### src/rtl/fifo_pkg.sv
// Shared state encoding and parameter defaults for the FIFO self-test sequencer.
package fifo_pkg;

    localparam int DEF_DATA_W    = 8;
    localparam int DEF_MAX_WORDS = 256;
    localparam int DEF_SETTLE    = 4;

    typedef enum logic [2:0] {
        ST_IDLE,
        ST_FILL,
        ST_SETTLE_W,
        ST_DRAIN,
        ST_DONE
    } state_t;

    function automatic logic is_busy(input state_t s);
        return (s != ST_IDLE) && (s != ST_DONE);
    endfunction

endpackage

### src/rtl/fifo_chk.sv
// Read-back checker: one-cycle valid pipe behind rdreq, expected-value counter,
// read count and saturating mismatch count.
module fifo_chk
    import fifo_pkg::*;
#(
    parameter int DATA_W = DEF_DATA_W
) (
    input  logic              clk,
    input  logic              rst,
    input  logic              clr,
    input  logic              abort,
    input  logic              rdreq,
    input  logic [DATA_W-1:0] q,
    output logic [DATA_W:0]   rd_cnt,
    output logic [DATA_W:0]   err_cnt,
    output logic              pend
);

    logic              r_vld;
    logic [DATA_W-1:0] r_exp;
    logic [DATA_W:0]   r_rd_cnt;
    logic [DATA_W:0]   r_err_cnt;

    always_ff @(posedge clk) begin
        if (rst) begin
            r_vld     <= 1'b0;
            r_exp     <= '0;
            r_rd_cnt  <= '0;
            r_err_cnt <= '0;
        end else if (abort) begin
            // the word in flight is dropped; counts stay as they are
            r_vld <= 1'b0;
        end else if (clr) begin
            r_vld     <= 1'b0;
            r_exp     <= '0;
            r_rd_cnt  <= '0;
            r_err_cnt <= '0;
        end else begin
            r_vld <= rdreq;
            if (r_vld) begin
                r_exp    <= r_exp + 1'b1;
                r_rd_cnt <= r_rd_cnt + 1'b1;
                if ((q != r_exp) && (r_err_cnt != '1))
                    r_err_cnt <= r_err_cnt + 1'b1;
            end
        end
    end

    assign rd_cnt  = r_rd_cnt;
    assign err_cnt = r_err_cnt;
    assign pend    = r_vld;

endmodule

### src/rtl/fifo_test_seq.sv
// FIFO self-test sequencer: fills the FIFO with an incrementing pattern, waits
// for the flags to settle, drains and checks it, then reports pass or fail.
module fifo_test_seq
    import fifo_pkg::*;
#(
    parameter int DATA_W    = DEF_DATA_W,
    parameter int MAX_WORDS = DEF_MAX_WORDS,
    parameter int SETTLE    = DEF_SETTLE
) (
    input  logic              clk,
    input  logic              rst,
    input  logic              start,
    input  logic              abort,
    input  logic              wrfull,
    input  logic              rdempty,
    input  logic [DATA_W-1:0] q,
    output logic [DATA_W-1:0] data,
    output logic              wrreq,
    output logic              rdreq,
    output logic              busy,
    output logic              pass,
    output logic              fail,
    output logic [DATA_W:0]   wr_cnt,
    output logic [DATA_W:0]   rd_cnt,
    output logic [DATA_W:0]   err_cnt
);

    localparam int              SW          = (SETTLE < 2) ? 1 : $clog2(SETTLE);
    localparam logic [SW-1:0]   SETTLE_LAST = SW'(SETTLE - 1);
    localparam logic [DATA_W:0] MAX_CNT     = (DATA_W + 1)'(MAX_WORDS);

    state_t            r_state;
    logic [DATA_W-1:0] r_data;
    logic [DATA_W:0]   r_wr_cnt;
    logic [SW-1:0]     r_settle;
    logic              r_pass;
    logic              r_fail;

    logic              w_go;
    logic              w_wrreq;
    logic              w_rdreq;
    logic              w_clr;
    logic              w_pend;
    logic [DATA_W:0]   w_rd_cnt;
    logic [DATA_W:0]   w_err_cnt;

    // reset and abort both suppress FIFO requests in the cycle they are seen
    assign w_go    = !rst && !abort;
    assign w_wrreq = w_go && (r_state == ST_FILL) && !wrfull && (r_wr_cnt < MAX_CNT);
    assign w_rdreq = w_go && (r_state == ST_DRAIN) && !rdempty;
    assign w_clr   = w_go && start && ((r_state == ST_IDLE) || (r_state == ST_DONE));

    fifo_chk #(.DATA_W(DATA_W)) u_chk (
        .clk     (clk),
        .rst     (rst),
        .clr     (w_clr),
        .abort   (abort),
        .rdreq   (w_rdreq),
        .q       (q),
        .rd_cnt  (w_rd_cnt),
        .err_cnt (w_err_cnt),
        .pend    (w_pend)
    );

    always_ff @(posedge clk) begin
        if (rst) begin
            r_state  <= ST_IDLE;
            r_data   <= '0;
            r_wr_cnt <= '0;
            r_settle <= '0;
            r_pass   <= 1'b0;
            r_fail   <= 1'b0;
        end else if (abort) begin
            r_state  <= ST_IDLE;
            r_settle <= '0;
            r_pass   <= 1'b0;
            r_fail   <= 1'b0;
        end else begin
            case (r_state)
                ST_IDLE, ST_DONE: begin
                    if (start) begin
                        r_state  <= ST_FILL;
                        r_data   <= '0;
                        r_wr_cnt <= '0;
                        r_pass   <= 1'b0;
                        r_fail   <= 1'b0;
                    end
                end
                ST_FILL: begin
                    if (w_wrreq) begin
                        r_data   <= r_data + 1'b1;
                        r_wr_cnt <= r_wr_cnt + 1'b1;
                    end else if (wrfull || (r_wr_cnt == MAX_CNT)) begin
                        r_state  <= ST_SETTLE_W;
                        r_settle <= '0;
                    end
                end
                ST_SETTLE_W: begin
                    if (r_settle == SETTLE_LAST)
                        r_state <= ST_DRAIN;
                    else
                        r_settle <= r_settle + 1'b1;
                end
                ST_DRAIN: begin
                    // wait for the last read's compare before judging the run
                    if (rdempty && !w_pend) begin
                        r_state <= ST_DONE;
                        r_pass  <= (w_err_cnt == '0) && (w_rd_cnt == r_wr_cnt);
                        r_fail  <= !((w_err_cnt == '0) && (w_rd_cnt == r_wr_cnt));
                    end
                end
                default: r_state <= ST_IDLE;
            endcase
        end
    end

    assign data    = r_data;
    assign wrreq   = w_wrreq;
    assign rdreq   = w_rdreq;
    assign busy    = is_busy(r_state);
    assign pass    = r_pass;
    assign fail    = r_fail;
    assign wr_cnt  = r_wr_cnt;
    assign rd_cnt  = w_rd_cnt;
    assign err_cnt = w_err_cnt;

endmodule
### config.mk
export PLATFORM = asap7
export DESIGN_NAME = fifo_test_seq
export DESIGN_NICKNAME = d
export VERILOG_FILES = /design/src/rtl/fifo_pkg.sv /design/src/rtl/fifo_chk.sv /design/src/rtl/fifo_test_seq.sv
export SDC_FILE = /design/constraint.sdc
export NUM_CORES = 1
export LEC_CHECK = 0
export BUFFER_PORTS_ARGS = -buffer_cell BUFx2_ASAP7_75t_R
export CAP_MARGIN = 20
export CELL_PAD_IN_SITES_DETAIL_PLACEMENT = 1
export CELL_PAD_IN_SITES_GLOBAL_PLACEMENT = 2
export CORE_ASPECT_RATIO = 0.9
export CORE_MARGIN = 1.5
export CORE_UTILIZATION = 36
export CORNER = TC
export DETAILED_ROUTE_END_ITERATION = 10
export GPL_TIMING_DRIVEN = 0
export PLACE_DENSITY_LB_ADDON = 0.1
export REMOVE_ABC_BUFFERS = 1
export SYNTH_ARGS = -nofsm -noshare
export SYNTH_HDL_FRONTEND = slang
export SYNTH_SLANG_ARGS = --single-unit
### constraint.sdc
# times in ps, capacitances in fF
create_clock -name clk -period 361 [get_ports clk]
set_input_delay 36.1 -clock clk [delete_from_list [all_inputs] [get_ports clk]]
set_output_delay 36.1 -clock clk [all_outputs]
set_load 0.5 [all_outputs]
### asap7_excerpts/config.mk
# Excerpt of asap7/config.mk
# The design's config.mk overrides what is set with ?=.
export DONT_USE_CELLS          = *x1p*_ASAP7* *xp*_ASAP7*
export DONT_USE_CELLS          += SDF* ICG*
export IO_PLACER_H             ?= M4
export IO_PLACER_V             ?= M5
export MIN_ROUTING_LAYER       ?= M2
export MIN_CLK_ROUTING_LAYER   ?= M4
export MAX_ROUTING_LAYER       ?= M7
### asap7_excerpts/tech.lef
# Excerpt of asap7/lef/asap7_tech_1x_201209.lef
LAYER M1
  TYPE ROUTING ;
  DIRECTION VERTICAL ;
  PITCH 0.036 ;
  WIDTH 0.018 ;
END M1
LAYER M2
  TYPE ROUTING ;
  DIRECTION HORIZONTAL ;
  WIDTH 0.018 ;
  PITCH 0.045 0.036 ;
END M2
LAYER M3
  TYPE ROUTING ;
  DIRECTION VERTICAL ;
  PITCH 0.036 ;
  WIDTH 0.018 ;
END M3
LAYER M4
  TYPE ROUTING ;
  DIRECTION HORIZONTAL ;
  PITCH 0.048 ;
  WIDTH 0.024 ;
END M4
LAYER M5
  TYPE ROUTING ;
  DIRECTION VERTICAL ;
  PITCH 0.048 ;
  WIDTH 0.024 ;
END M5
LAYER M6
  TYPE ROUTING ;
  DIRECTION HORIZONTAL ;
  PITCH 0.064 ;
  WIDTH 0.032 ;
END M6
LAYER M7
  TYPE ROUTING ;
  DIRECTION VERTICAL ;
  PITCH 0.064 ;
  WIDTH 0.032 ;
  TYPE ROUTING ;
  DIRECTION VERTICAL ;
END M7
# Excerpt of asap7/lef/asap7sc7p5t_28_R_1x_220121a.lef
SITE asap7sc7p5t
  CLASS CORE ;
  SIZE 0.054 BY 0.270 ;
END asap7sc7p5t
### asap7_excerpts/setRC.tcl
# Excerpt of asap7/setRC.tcl
# Resistance in kohm and capacitance in fF, per um of wire. Final timing uses extracted values instead.
set_layer_rc -layer M2 -resistance 4.62311E-02 -capacitance 1.84542E-01
set_layer_rc -layer M3 -resistance 3.63251E-02 -capacitance 1.53955E-01
set_layer_rc -layer M4 -resistance 2.03083E-02 -capacitance 1.89434E-01
set_layer_rc -layer M5 -resistance 1.93005E-02 -capacitance 1.71593E-01
set_layer_rc -layer M6 -resistance 1.18619E-02 -capacitance 1.76146E-01
set_layer_rc -layer M7 -resistance 1.25311E-02 -capacitance 1.47030E-01
set_wire_rc -signal -resistance 3.23151E-02 -capacitance 1.73323E-01
set_wire_rc -clock -resistance 5.13971E-02 -capacitance 1.44549E-01
### asap7_excerpts/cells.lib
/* Parts of the Liberty data used for synthesis and timing (excerpt, values as in the source). It
   holds, for a selection of cell families, the type with the most total area after synthesis of run
   1. It also covers part of the worst setup path after synthesis of run 1. Some of that path's arcs
   have their delay table, with only the index points near the path's slews and loads. Where several
   tables fit an arc's edges, the slowest sets its delay; tables that set no delay on this path are
   left out. Further tables are examples, with their first few index points only. All files have the
   units and conditions of the first. Other cells, attributes and tables are omitted. */
/* asap7/lib/NLDM/asap7sc7p5t_INVBUF_RVT_TT_nldm_220122.lib.gz */
library (asap7sc7p5t_INVBUF_RVT_TT_nldm_211120) {
  delay_model : table_lookup;
  capacitive_load_unit (1,ff);
  leakage_power_unit : "1pW";
  time_unit : "1ps";
  voltage_unit : "1V";
  nom_temperature : 25;
  nom_voltage : 0.7;
  operating_conditions (PVT_0P7V_25C) {
    process : 1;
    temperature : 25;
    voltage : 0.7;
  }
  lu_table_template (delay_template_7x7_x1) {
    variable_1 : input_net_transition;
    variable_2 : total_output_net_capacitance;
  }
  cell (BUFx3_ASAP7_75t_R) {
    area : 0.08748;
    pin (Y) {
      direction : output;
      function : "A";
      max_capacitance : 92.16;
      timing () {
        related_pin : "A";
        timing_sense : positive_unate;
        timing_type : combinational;
        cell_fall (delay_template_7x7_x1) {
          index_1 ("5, 10, 20");
          index_2 ("2.88, 5.76, 11.52");
          values ( \
            "18.8667, 22.6254, 29.2754", \
            "20.5664, 24.3236, 30.9962", \
            "24.2364, 27.9728, 34.4761" \
          );
        }
      }
    }
    pin (A) {
      direction : input;
      capacitance : 0.62959;
    }
  }
}
/* asap7/lib/NLDM/asap7sc7p5t_SEQ_RVT_TT_nldm_220123.lib */
library (asap7sc7p5t_SEQ_RVT_TT_nldm_220123) {
  lu_table_template (delay_template_7x7) {
    variable_1 : input_net_transition;
    variable_2 : total_output_net_capacitance;
  }
  power_lut_template (passive_power_template_7x1) {
    variable_1 : input_transition_time;
  }
  cell (DFFHQNx1_ASAP7_75t_R) {
    area : 0.2916;
    leakage_power () {
      value : 229.737;
    }
    pin (QN) {
      direction : output;
      function : "IQN";
      max_capacitance : 46.08;
      timing () {
        related_pin : "CLK";
        timing_sense : non_unate;
        timing_type : rising_edge;
        cell_fall (delay_template_7x7) {
          index_1 ("5, 10");
          index_2 ("0.72, 1.44, 2.88");
          values ( \
            "45.3965, 50.6291, 58.9449", \
            "47.1353, 52.3665, 60.6831" \
          );
        }
      }
    }
    pin (CLK) {
      direction : input;
      capacitance : 0.474736;
      internal_power () {
        when : "(!D * !QN)";
        fall_power (passive_power_template_7x1) {
          index_1 ("5, 10");
          values ( \
            "0.573837, 0.570405" \
          );
        }
      }
    }
    pin (D) {
      direction : input;
      capacitance : 0.558822;
    }
    ff (IQN,IQNN) {
      clocked_on : "CLK";
      next_state : "!D";
    }
  }
}
/* asap7/lib/NLDM/asap7sc7p5t_SIMPLE_RVT_TT_nldm_211120.lib.gz */
library (asap7sc7p5t_SIMPLE_RVT_TT_nldm_211120) {
  lu_table_template (delay_template_7x7_x1) {
    variable_1 : input_net_transition;
    variable_2 : total_output_net_capacitance;
  }
  cell (AND2x2_ASAP7_75t_R) {
    area : 0.08748;
    pin (Y) {
      direction : output;
      function : "(A * B)";
      max_capacitance : 92.16;
      timing () {
        related_pin : "B";
        timing_sense : positive_unate;
        timing_type : combinational;
        cell_rise (delay_template_7x7_x1) {
          index_1 ("5, 10");
          index_2 ("1.44, 2.88");
          values ( \
            "19.3874, 22.9997", \
            "21.042, 24.6474" \
          );
        }
      }
    }
    pin (A) {
      direction : input;
      capacitance : 0.483326;
    }
    pin (B) {
      direction : input;
      capacitance : 0.526322;
    }
  }
  cell (AND3x1_ASAP7_75t_R) {
    area : 0.08748;
    leakage_power () {
      value : 100.76;
    }
    pin (Y) {
      direction : output;
      function : "(A * B * C)";
      max_capacitance : 46.08;
    }
    pin (A) {
      direction : input;
      capacitance : 0.589755;
    }
    pin (B) {
      direction : input;
      capacitance : 0.553015;
    }
    pin (C) {
      direction : input;
      capacitance : 0.55229;
    }
  }
  cell (OR3x1_ASAP7_75t_R) {
    area : 0.08748;
    leakage_power () {
      value : 98.7865;
    }
    pin (Y) {
      direction : output;
      function : "(A) + (B) + (C)";
      max_capacitance : 46.08;
      timing () {
        related_pin : "C";
        timing_sense : positive_unate;
        timing_type : combinational;
        cell_fall (delay_template_7x7_x1) {
          index_1 ("10, 20, 40");
          index_2 ("1.44, 2.88, 5.76");
          values ( \
            "32.6708, 38.621, 48.8835", \
            "34.7543, 40.6799, 50.9759", \
            "38.4776, 44.4442, 54.7112" \
          );
        }
      }
    }
    pin (A) {
      direction : input;
      capacitance : 0.591509;
    }
    pin (B) {
      direction : input;
      capacitance : 0.553062;
    }
    pin (C) {
      direction : input;
      capacitance : 0.553348;
    }
  }
  cell (XNOR2x2_ASAP7_75t_R) {
    area : 0.16038;
    leakage_power () {
      value : 236.537;
    }
    pin (Y) {
      direction : output;
      function : "(A * B) + (!A * !B)";
      max_capacitance : 92.16;
    }
    pin (A) {
      direction : input;
      capacitance : 0.972655;
    }
    pin (B) {
      direction : input;
      capacitance : 0.940348;
    }
  }
  cell (XOR2x2_ASAP7_75t_R) {
    area : 0.16038;
    pin (Y) {
      direction : output;
      function : "(A * !B) + (!A * B)";
      max_capacitance : 92.16;
      timing () {
        related_pin : "B";
        timing_sense : negative_unate;
        timing_type : combinational;
        when : "A";
        cell_rise (delay_template_7x7_x1) {
          index_1 ("10, 20, 40");
          index_2 ("1.44, 2.88");
          values ( \
            "34.2749, 38.0655", \
            "37.7394, 41.5295", \
            "43.6157, 47.4716" \
          );
        }
      }
    }
    pin (A) {
      direction : input;
      capacitance : 0.920837;
    }
    pin (B) {
      direction : input;
      capacitance : 0.972031;
    }
  }
}
## Cells and area after synthesis of run 1, for the excerpt's cell types

Cells by type:

| cell | count | total area (um^2) |
|---|---|---|
| DFFHQNx1 | 51 | 14.872 |
| XNOR2x2 | 21 | 3.368 |
| AND3x1 | 26 | 2.274 |
| OR3x1 | 26 | 2.274 |
| AND2x2 | 15 | 1.312 |
| BUFx3 | 2 | 0.175 |
| XOR2x2 | 1 | 0.160 |
| other types (25) | 195 | 17.277 |
| total | 337 | 41.713 |

## Cell delays on the worst setup path before layout of run 1

OpenSTA, ideal clock, no wires.

- Path type: flip-flop to flip-flop
- Clock arrival at the launching flip-flop: 0.0 ps

Arc by arc:

| cell | timing arc | edge in and out | input transition (ps) | fanout | load (fF) | arc delay (ps) |
|---|---|---|---|---|---|---|
| DFFHQNx1 | CLK->QN | rise->fall | 0.0 | 1 | 0.63 | 43.0 |
| BUFx3 | A->Y | fall->fall | 18.0 | 8 | 5.16 | 26.5 |
| OR5x1 | B->Y | fall->fall | 16.3 | 4 | 2.60 | 53.1 |
| OR3x1 | C->Y | fall->fall | 29.6 | 5 | 3.96 | 46.4 |
| OR3x1 | C->Y | fall->fall | 33.3 | 2 | 1.51 | 37.5 |
| XOR2x2 | B->Y | fall->rise | 17.6 | 1 | 0.53 | 34.5 |
| AND2x2 | B->Y | rise->rise | 8.9 | 1 | 0.56 | 18.5 |

- Data arrival time: 259.4 ps
- Required time: 343.6 ps
- Path slack: 84.2 ps

==> impl_metrics.csv, run 1 <==
group,metric,value,unit
status,status,"complete, no violations",
drt,drt-pass1-iter-count,3,
yosys,ys_ff_latch,51,
yosys,synth_warnings,1,
sta,post-route-period-util,93.9,%
worst_setup_path,max_stage_delay,74,ps
worst_setup_path,critPathLaunchType,"flop",
layout,syn2layout_area_growth,13.4,%
sta,whs,8.67,ps
hold_path,hold_class,"input port to flop",
worst_setup_path,critPathTopFamily,"simple AND/OR/NAND/NOR gates",
sta,rsz0062_at_grt,"no",
die,die_x,14.3,um
worst_setup_path,crit_path_end_kind,"output pin",
sta,tightestPinTransition,106,ps
clock_tree,clk_pin_slew,28,ps
yosys,synth_seq_area_share,35.7,%
layout,multiInputGateArea,23.2,um2
sta,hold_viol,0,
place,portBuffers,53,
yosys,syn_inst,337,
worst_setup_path,worst-path-max-fanout,10,
clock_tree,root_buffer,"BUFx4",
drt,routedWlPerCell,2.02,um
layout,seq_area,14.9,um2
flow_run,maxCapViolCount,0,
yosys,synthArstFlopShare,0,%
sta,fin_crit,339,ps
sta,tns,0,ps
die,die-area,190,um2
global_route,overflow,0,
die,coreArea,113,um2
pwr,powerDensity,5770,nW/um2
layout,drive_above_1_share,34.5,%
drt,num_vias,3112,
worst_setup_path,criticalPathCategory,"flop to output pin",
pwr,peakVddDrop,2.76,mV
sta,fmax,2.95,GHz
worst_setup_path,worstPathCellList,"INVx1 > OR3x1 > OR2x2 > INVx2 > BUFx2",
pwr,p_sw,66.8,uW
worst_setup_path,crit_slowest_cell,"DFFHQNx2",
layout,antenna_cells,0,
sta,fin_skew,3.38,ps
pwr,clock_power_share,29.3,%
clock_tree,post-cts-setup-buffer-count,0,
sta,slew_headroom,67.0,%
sta,finalSetupViolCount,0,
clock_tree,h-tree-depth,2,
drt,drt_wl_total,924,um
yosys,netlist_area,41.7,um2
pwr,p_int,206,uW
layout,fill_cells,762,
clock_tree,numCtsBuffers,5,
drt,vias_per_cell,6.81,
clock_tree,hold_buffers,0,
clock_tree,clock_path_buffers,2,
layout,nets,398,
worst_setup_path,reg2reg_slack,57,ps
place,gp_congestion,0.516,
die,die_height,13.2,um
global_route,grt_pass1_vias,3028,
drt,drcViolationCount,0,
worst_setup_path,crit_buf_inv,3,
drt,antenna_left,0,
worst_setup_path,cp.required,325,ps
pwr,combPwrFrac,9.0,%
die,io_pins,54,
yosys,synth_area_per_cell,0.124,um2
global_route,grt_first_pass_wirelength,1480,um
place,dp_hpwl,713,um
pwr,switching_share,24.5,%
pwr,p_leak,0.0449,uW
drt,drt_iter0_markers,64,
worst_setup_path,crit_arrival,303,ps
global_route,grt_usage,5.93,%
yosys,synth_flop_cell,"DFFHQNx1",
pwr,power_frac_seq,61.7,%
die,num_rows,37,
global_route,grt_max_degree,14,
clock_tree,worstSkewPairLatency,59,ps
sta,drv_slew,0,
yosys,netlist-cell-type-count,32,
clock_tree,cts_tree,"done",
clock_tree,clock_sinks,51,
die,start_util,37.0,%
layout,final_core_util,41.9,%
-- cells by family (layout without fill, tap and decap cells) --
family | count (synthesis) | after routing | share of synthesized area [%]
XOR/XNOR | 23 | 23 | 8.88
AO/OA/AOI/OAI | 66 | 66 | 17.8
flip-flops | 51 | 51 | 35.7
AND/OR/NAND/NOR | 130 | 130 | 28.9
buffers and inverters | 67 | 113 | 8.70
-- tightest hold or removal path, cell delays in order --
cell and delay, ps:
BUFx2 15, INVx1 8, AND5x1 23
-- power by group through the flow --
stage / combinational (uW) / clock, uW / sequential, uW
detailed placement: 24.6 / 0 / 176
global placement: 23.4 / 0 / 176
finish: 24.4 / 79.8 / 168
floorplan: 15.6 / 0 / 175
CTS: 24.7 / 81.9 / 168
global route: 25.8 / 86.6 / 168
-- synthesized netlist by cell type (all sizes together), types with 9 or more instances --
| cell type | n | share of area [%] |
|---|---|---|
| INV | 52 | 5.5 |
| DFFHQN | 51 | 36 |
| OR3 | 27 | 5.7 |
| AND3 | 26 | 5.5 |
| XNOR2 | 22 | 8.5 |
| AND2 | 16 | 3.5 |
| AOI21 | 15 | 4.2 |
| BUF | 15 | 3.2 |
| NAND2 | 15 | 3.1 |
| AO21 | 14 | 2.9 |
| OA21 | 13 | 3.2 |
| NOR2 | 10 | 2.1 |
| OR4 | 10 | 2.4 |
| OAI21 | 9 | 2.5 |
-- through the flow --
stage	instance area [um2]	power, uW	instances	setup WS (ps)
2_1_floorplan	40.4	191	322	76.4
3_3_place_gp	46.4	199	449	34.4
3_5_place_dp	46.7	200	451	58.9
4_1_cts	47.3	275	457	9.77
5_1_grt	47.3	281	457	6.47
6_report	47.3	273	457	22.1
-- flip-flops by register name, indices dropped and copies added, names as in the netlist --
register,flops
u_chk.rd_cnt,9
wr_cnt,9
u_chk.pend,1
fail,1
pass,1
u_chk.r_exp,8
r_state,3
u_chk.err_cnt,9
r_settle,2
data,8
-- metal layers --
layer / track usage (%) / wire length, um
M4: 1.96 / 50
M5: 1.88 / 32
M7: 0 / 0
M6: 0 / 0
M3: 10.9 / 415
M2: 14.3 / 425
-- final cells by class --
type	instances	area share [%]
Tap cell	74	4.56
Inverter	52	4.84
Sequential cell	51	31.5
Multi-Input combinational cell	219	49.1
Clock buffer	6	1.23
Timing Repair Buffer	55	8.79
-- timing repair --
item                                   CTS  global route
endpoints found under the hold margin    0             0
setup endpoints to repair                0             1
resized for setup                        0             1
-- worst paths after layout --
check | start | depth (start not counted) | to
worst min register to register | r_settle[1] | 1 | r_settle[1]
worst max-delay path | r_state[1] | 5 | wrreq
worst min-delay path | rdempty | 3 | u_chk.pend
worst max register to register | u_chk.pend | 5 | u_chk.rd_cnt[8]
-- cell usage in the layout, fill, tap and decap left out, types with 13 or more instances in the layout --
master	n
BUFx2	54
INVx1	51
DFFHQNx1	50
OR3x1	26
AND3x1	26
XNOR2x2	21
NAND2x1	15
AOI21x1	15
AND2x2	15
AO21x1	14
OA21x2	13
Power figures use the tool's default switching activity.
==> run 2: changes to the inputs <==
CORE_UTILIZATION = 39   (was 36)
clock period = 403 ps   (was 361 ps; I/O delays follow)
==> impl_metrics.csv, run 2 (synthesis results as in run 1) <==
group,metric,value,unit
status,status,"complete, no violations",
pwr,p_leak,0.0456,uW
sta,hold_viol,0,
clock_tree,clock_path_buffers,2,
global_route,gr-usage-m3,11.0,%
global_route,grt_use_m4,2.18,%
pwr,power_frac_seq,54.7,%
drt,drt_wl_total,896,um
sta,fin_crit,355,ps
clock_tree,post-cts-setup-buffer-count,0,
worst_setup_path,worst-path-max-fanout,10,
worst_setup_path,max_stage_delay,78,ps
layout,layout_commonest_cell,"BUFx2",
die,io_pins,54,
sta,finalSetupViolCount,0,
drt,vias_per_cell,6.74,
clock_tree,hold_buffers,0,
place,placed_area,46.5,um2
worst_setup_path,crit_arrival,315,ps
layout,final_core_util,46.4,%
pwr,p_sw,63.1,uW
worst_setup_path,critPathLaunchType,"flop",
layout,nets,397,
worst_setup_path,crit_buf_inv,3,
layout,drive_above_1_share,34.4,%
pwr,powerDensity,5790,nW/um2
worst_setup_path,worstPathCellList,"INVx1 > OR3x1 > OR2x2 > INVx2 > BUFx2",
global_route,use_m2,15.0,%
place,gp_congestion,0.535,
clock_tree,h-tree-depth,2,
drt,drcViolationCount,0,
sta,tightestPinTransition,137,ps
global_route,grt_pass1_vias,2900,
worst_setup_path,criticalPathCategory,"flop to output pin",
pwr,p_int,213,uW
sta,drv_slew,0,
global_route,gr-max-usage-layer,"M2",
drt,drt-pass1-iter-count,2,
clock_tree,worstSkewPairLatency,60,ps
flow_run,maxCapViolCount,0,
layout,syn2layout_area_growth,14.1,%
drt,m2_length,406,um
sta,fin_skew,4.58,ps
pwr,clock_power_share,37.6,%
drt,drt_iter0_markers,90,
die,die_x,13.9,um
worst_setup_path,crit_path_end_kind,"output pin",
hold_path,min-delay-start,"rdempty",
sta,rsz0062_at_grt,"no",
drt,antenna_left,0,
die,coreArea,103,um2
sta,slew_headroom,57.0,%
worst_setup_path,cp.required,363,ps
drt,num_vias,3060,
global_route,grt_first_pass_wirelength,1430,um
die,start_util,40.7,%
place,portBuffers,53,
hold_path,hold_class,"input port to flop",
clock_tree,clk_pin_slew,30,ps
layout,fill_cells,709,
layout,mostFrequentLayoutCells,"53 x BUFx2, 51 x INVx1, 51 x DFFHQNx1",
sta,fmax,2.81,GHz
drt,dr_wl_m3,395,um
die,die-area,178,um2
worst_setup_path,timing.rr.start,"u_chk.pend",
pwr,peakVddDrop,2.46,mV
die,num_rows,35,
drt,routed-wl-m4,61,um
clock_tree,numCtsBuffers,5,
worst_setup_path,startpoint,"r_state[1]",
clock_tree,cts_tree,"done",
sta,post-route-period-util,88.2,%
global_route,grt_max_degree,19,
global_route,grt_usage,6.14,%
clock_tree,root_buffer,"BUFx4",
layout,antenna_cells,0,
pwr,switching_share,22.9,%
clock_tree,clock_sinks,51,
worst_setup_path,crit_slowest_cell,"DFFHQNx1",
sta,tns,0,ps
worst_setup_path,critPathTopFamily,"simple AND/OR/NAND/NOR gates",
die,die_height,12.8,um
place,dp_hpwl,689,um
global_route,overflow,0,
drt,routedWlPerCell,1.97,um
layout,stdcell_area,47.6,um2
clock_tree,cts_resized,0,
pwr,combPwrFrac,7.8,%
## run 2: changes by cell type in the layout (fill, tap and decap cells not counted)
cell and delta:
BUFx10 +4, BUFx2 -1, BUFx6f -2, DFFHQNx1 +1, DFFHQNx2 -1
## run 2: metal layers
metal,vias to the layer above,share of wire (%)
M6,0,0
M5,0,3.7
M2,1645,45
M4,41,6.8
M7,-,0
M3,135,44
M1,1239,-
## run 2: layout make-up
cell class	instances	area [um2]	area share, %
Clock buffer	8	1.12	2.36
Inverter	52	2.29	4.81
Multi-Input combinational cell	219	23.2	48.8
Sequential cell	51	14.9	31.2
Tap cell	70	2.04	4.29
Timing Repair Buffer	54	4.07	8.55
## run 2: per-stage QoR
stage / cells / total power [uW] / setup WS [ps] / hold WS, ps
after floorplan: 322 / 171 / 118 / 35.0
after global placement: 445 / 178 / 79.0 / 61.1
after global routing: 454 / 283 / 31.3 / 10.5
final: 454 / 276 / 47.6 / 12.8
after detailed placement: 446 / 179 / 102 / 61.6
after CTS: 454 / 278 / 47.7 / 11.4
## run 2: final timing paths
path | end | cells past startpoint | slack, ps
worst min register to register | r_settle[1] | 1 | 61
worst max-delay path | wrreq | 5 | 48
worst max register to register | u_chk.r_exp[7] | 5 | 101
worst min-delay path | u_chk.pend | 3 | 13
## run 2: power by group through the flow
stage / Sequential, uW / Clock (uW) / Combinational [uW]
after floorplan: 157 / 0 / 14.0
after global placement: 157 / 0 / 20.8
after detailed placement: 157 / 0 / 21.6
after CTS: 151 / 106 / 21.7
after global routing: 151 / 110 / 22.8
final: 151 / 104 / 21.5
## run 2: worst register-to-register path: cells and delay by family, from the launching register on
kind	cells	stage delay, ps
XOR/XNOR	1	36
AND/OR/NAND/NOR	4	176
flip-flops	1	81
==> run 3: changes to the inputs <==
CTS_BUF_LIST = BUFx16f_ASAP7_75t_R   (was unset)
==> impl_metrics.csv, run 3 (synthesis results as in run 1) <==
group,metric,value,unit
hold_path,hold_class,"input port to flop",
worst_setup_path,cp.required,363,ps
global_route,grt_usage,6.11,%
pwr,p_sw,71.5,uW
die,die_x,13.9,um
layout,syn2layout_area_growth,15.7,%
drt,m2_length,411,um
layout,layout_commonest_cell,"BUFx2",
global_route,grt_first_pass_wirelength,1430,um
die,die_height,12.8,um
pwr,switching_share,22.3,%
flow_run,maxCapViolCount,0,
layout,nets,397,
status,status,"complete, no violations",
clock_tree,clock_sinks,51,
sta,slew_headroom,57.3,%
worst_setup_path,critPathLaunchType,"flop",
global_route,grt_pass1_vias,2896,
global_route,overflow,0,
hold_path,hold_depth,3,
pwr,powerDensity,6650,nW/um2
sta,tightestPinTransition,137,ps
worst_setup_path,crit_arrival,292,ps
sta,layout_setup_ws,70.4,ps
clock_tree,clock_path_buffers,2,
layout,mostFrequentLayoutCells,"53 x BUFx2, 51 x INVx1, 51 x DFFHQNx1",
pwr,peakVddDrop,4.87,mV
place,place_ws,102,ps
worst_setup_path,critPathTopFamily,"simple AND/OR/NAND/NOR gates",
worst_setup_path,worst-path-stages,5,
drt,drcViolationCount,0,
pwr,p_leak,0.0468,uW
clock_tree,root_buffer,"BUFx16f",
sta,tns,0,ps
sta,rsz0062_at_grt,"no",
layout,fill_cells,710,
drt,dr_wl_m3,399,um
place,gp_congestion,0.535,
clock_tree,hold_buffers,0,
drt,vias_per_cell,6.69,
worst_setup_path,crit_path_end_kind,"output pin",
clock_tree,worstSkewPairLatency,42,ps
sta,drv_slew,0,
sta,fin_crit,333,ps
worst_setup_path,worst-path-max-fanout,10,
pwr,p_int,249,uW
clock_tree,numCtsBuffers,5,
drt,antenna_left,0,
die,io_pins,54,
worst_setup_path,crit_slowest_cell,"DFFHQNx1",
clock_tree,post-cts-setup-buffer-count,0,
pwr,clock_power_share,45.5,%
sta,hold_viol,0,
die,num_rows,35,
sta,finalSetupViolCount,0,
sta,fin_skew,3.00,ps
global_route,grt_max_degree,19,
drt,routed-wl-m4,57,um
pwr,combPwrFrac,6.7,%
sta,post-route-period-util,82.5,%
place,dp_hpwl,689,um
sta,fmax,3.01,GHz
worst_setup_path,worstPathCellList,"INVx1 > OR3x1 > OR2x2 > INVx2 > BUFx2",
drt,drt_iter0_markers,95,
drt,drt_wl_total,898,um
worst_setup_path,criticalPathCategory,"flop to output pin",
worst_setup_path,crit_buf_inv,3,
pwr,power_frac_seq,47.8,%
die,start_util,40.7,%
die,die-area,178,um2
layout,drive_above_1_share,34.4,%
clock_tree,cts_resized,0,
drt,num_vias,3039,
drt,routedWlPerCell,1.98,um
place,portBuffers,53,
die,coreArea,103,um2
worst_setup_path,r2r_cells,5,
layout,antenna_cells,0,
clock_tree,h-tree-depth,2,
clock_tree,cts_tree,"done",
worst_setup_path,max_stage_delay,73,ps
clock_tree,clk_pin_slew,13,ps
drt,drt-pass1-iter-count,2,
[run 3: cell type report]
cell class              instances  area (um2)  area share (%)
multi-input cells             219        23.2            48.1
flip-flops and latches         51        14.9            30.8
clock buffers                   5        1.60            3.32
well taps                      70        2.04            4.23
clock inverters                 3       0.175           0.363
inverters                      52        2.29            4.74
repair buffers                 54        4.07            8.43
[run 3: path summary, 6_finish.rpt]
kind	to	startpoint	slack (ps)
setup / recovery	wrreq	r_state[1]	70
hold / removal	u_chk.pend	rdempty	35
setup reg to reg	u_chk.r_exp[7]	u_chk.pend	102
hold reg to reg	r_settle[1]	r_settle[1]	62
[run 3: routing by layer]
metal  up-vias  share of wire (%)  global-route usage, %
M1        1239                  -                      -
M2        1652                 46                   15.0
M3         110                 44                   11.1
M4          38                6.3                   2.18
M5           0                3.2                   1.55
M6           0                  0                      0
M7           -                  0                      0
[run 3: power groups by stage]
stage          clock network (uW)  logic (uW)  registers [uW]
5_1_grt                       152        22.8             153
4_1_cts                       148        21.7             153
6_report                      146        21.5             153
3_5_place_dp                    0        21.6             157
2_1_floorplan                   0        14.0             157
3_3_place_gp                    0        20.8             157
[run 3: per-stage QoR]
step                      cell area [um2]  std cells  utilization, %  hold WS [ps]  power, uW
after global placement               46.3        445            45.1          61.1        178
after floorplan                      40.4        322               -          35.0        171
after global routing                 48.3        454            47.1          35.3        328
after detailed placement             46.5        446            45.3          61.6        179
final                                48.3        454            47.1          35.2        321
after CTS                            48.3        454            47.1          34.4        324
[run 3: worst reg2reg max path: cells and delay by family, from the launching register on]
family	cells	stage delay, ps
DFF	1	78
xor gates and xnor gates	1	36
and+or+nand+nor	4	176
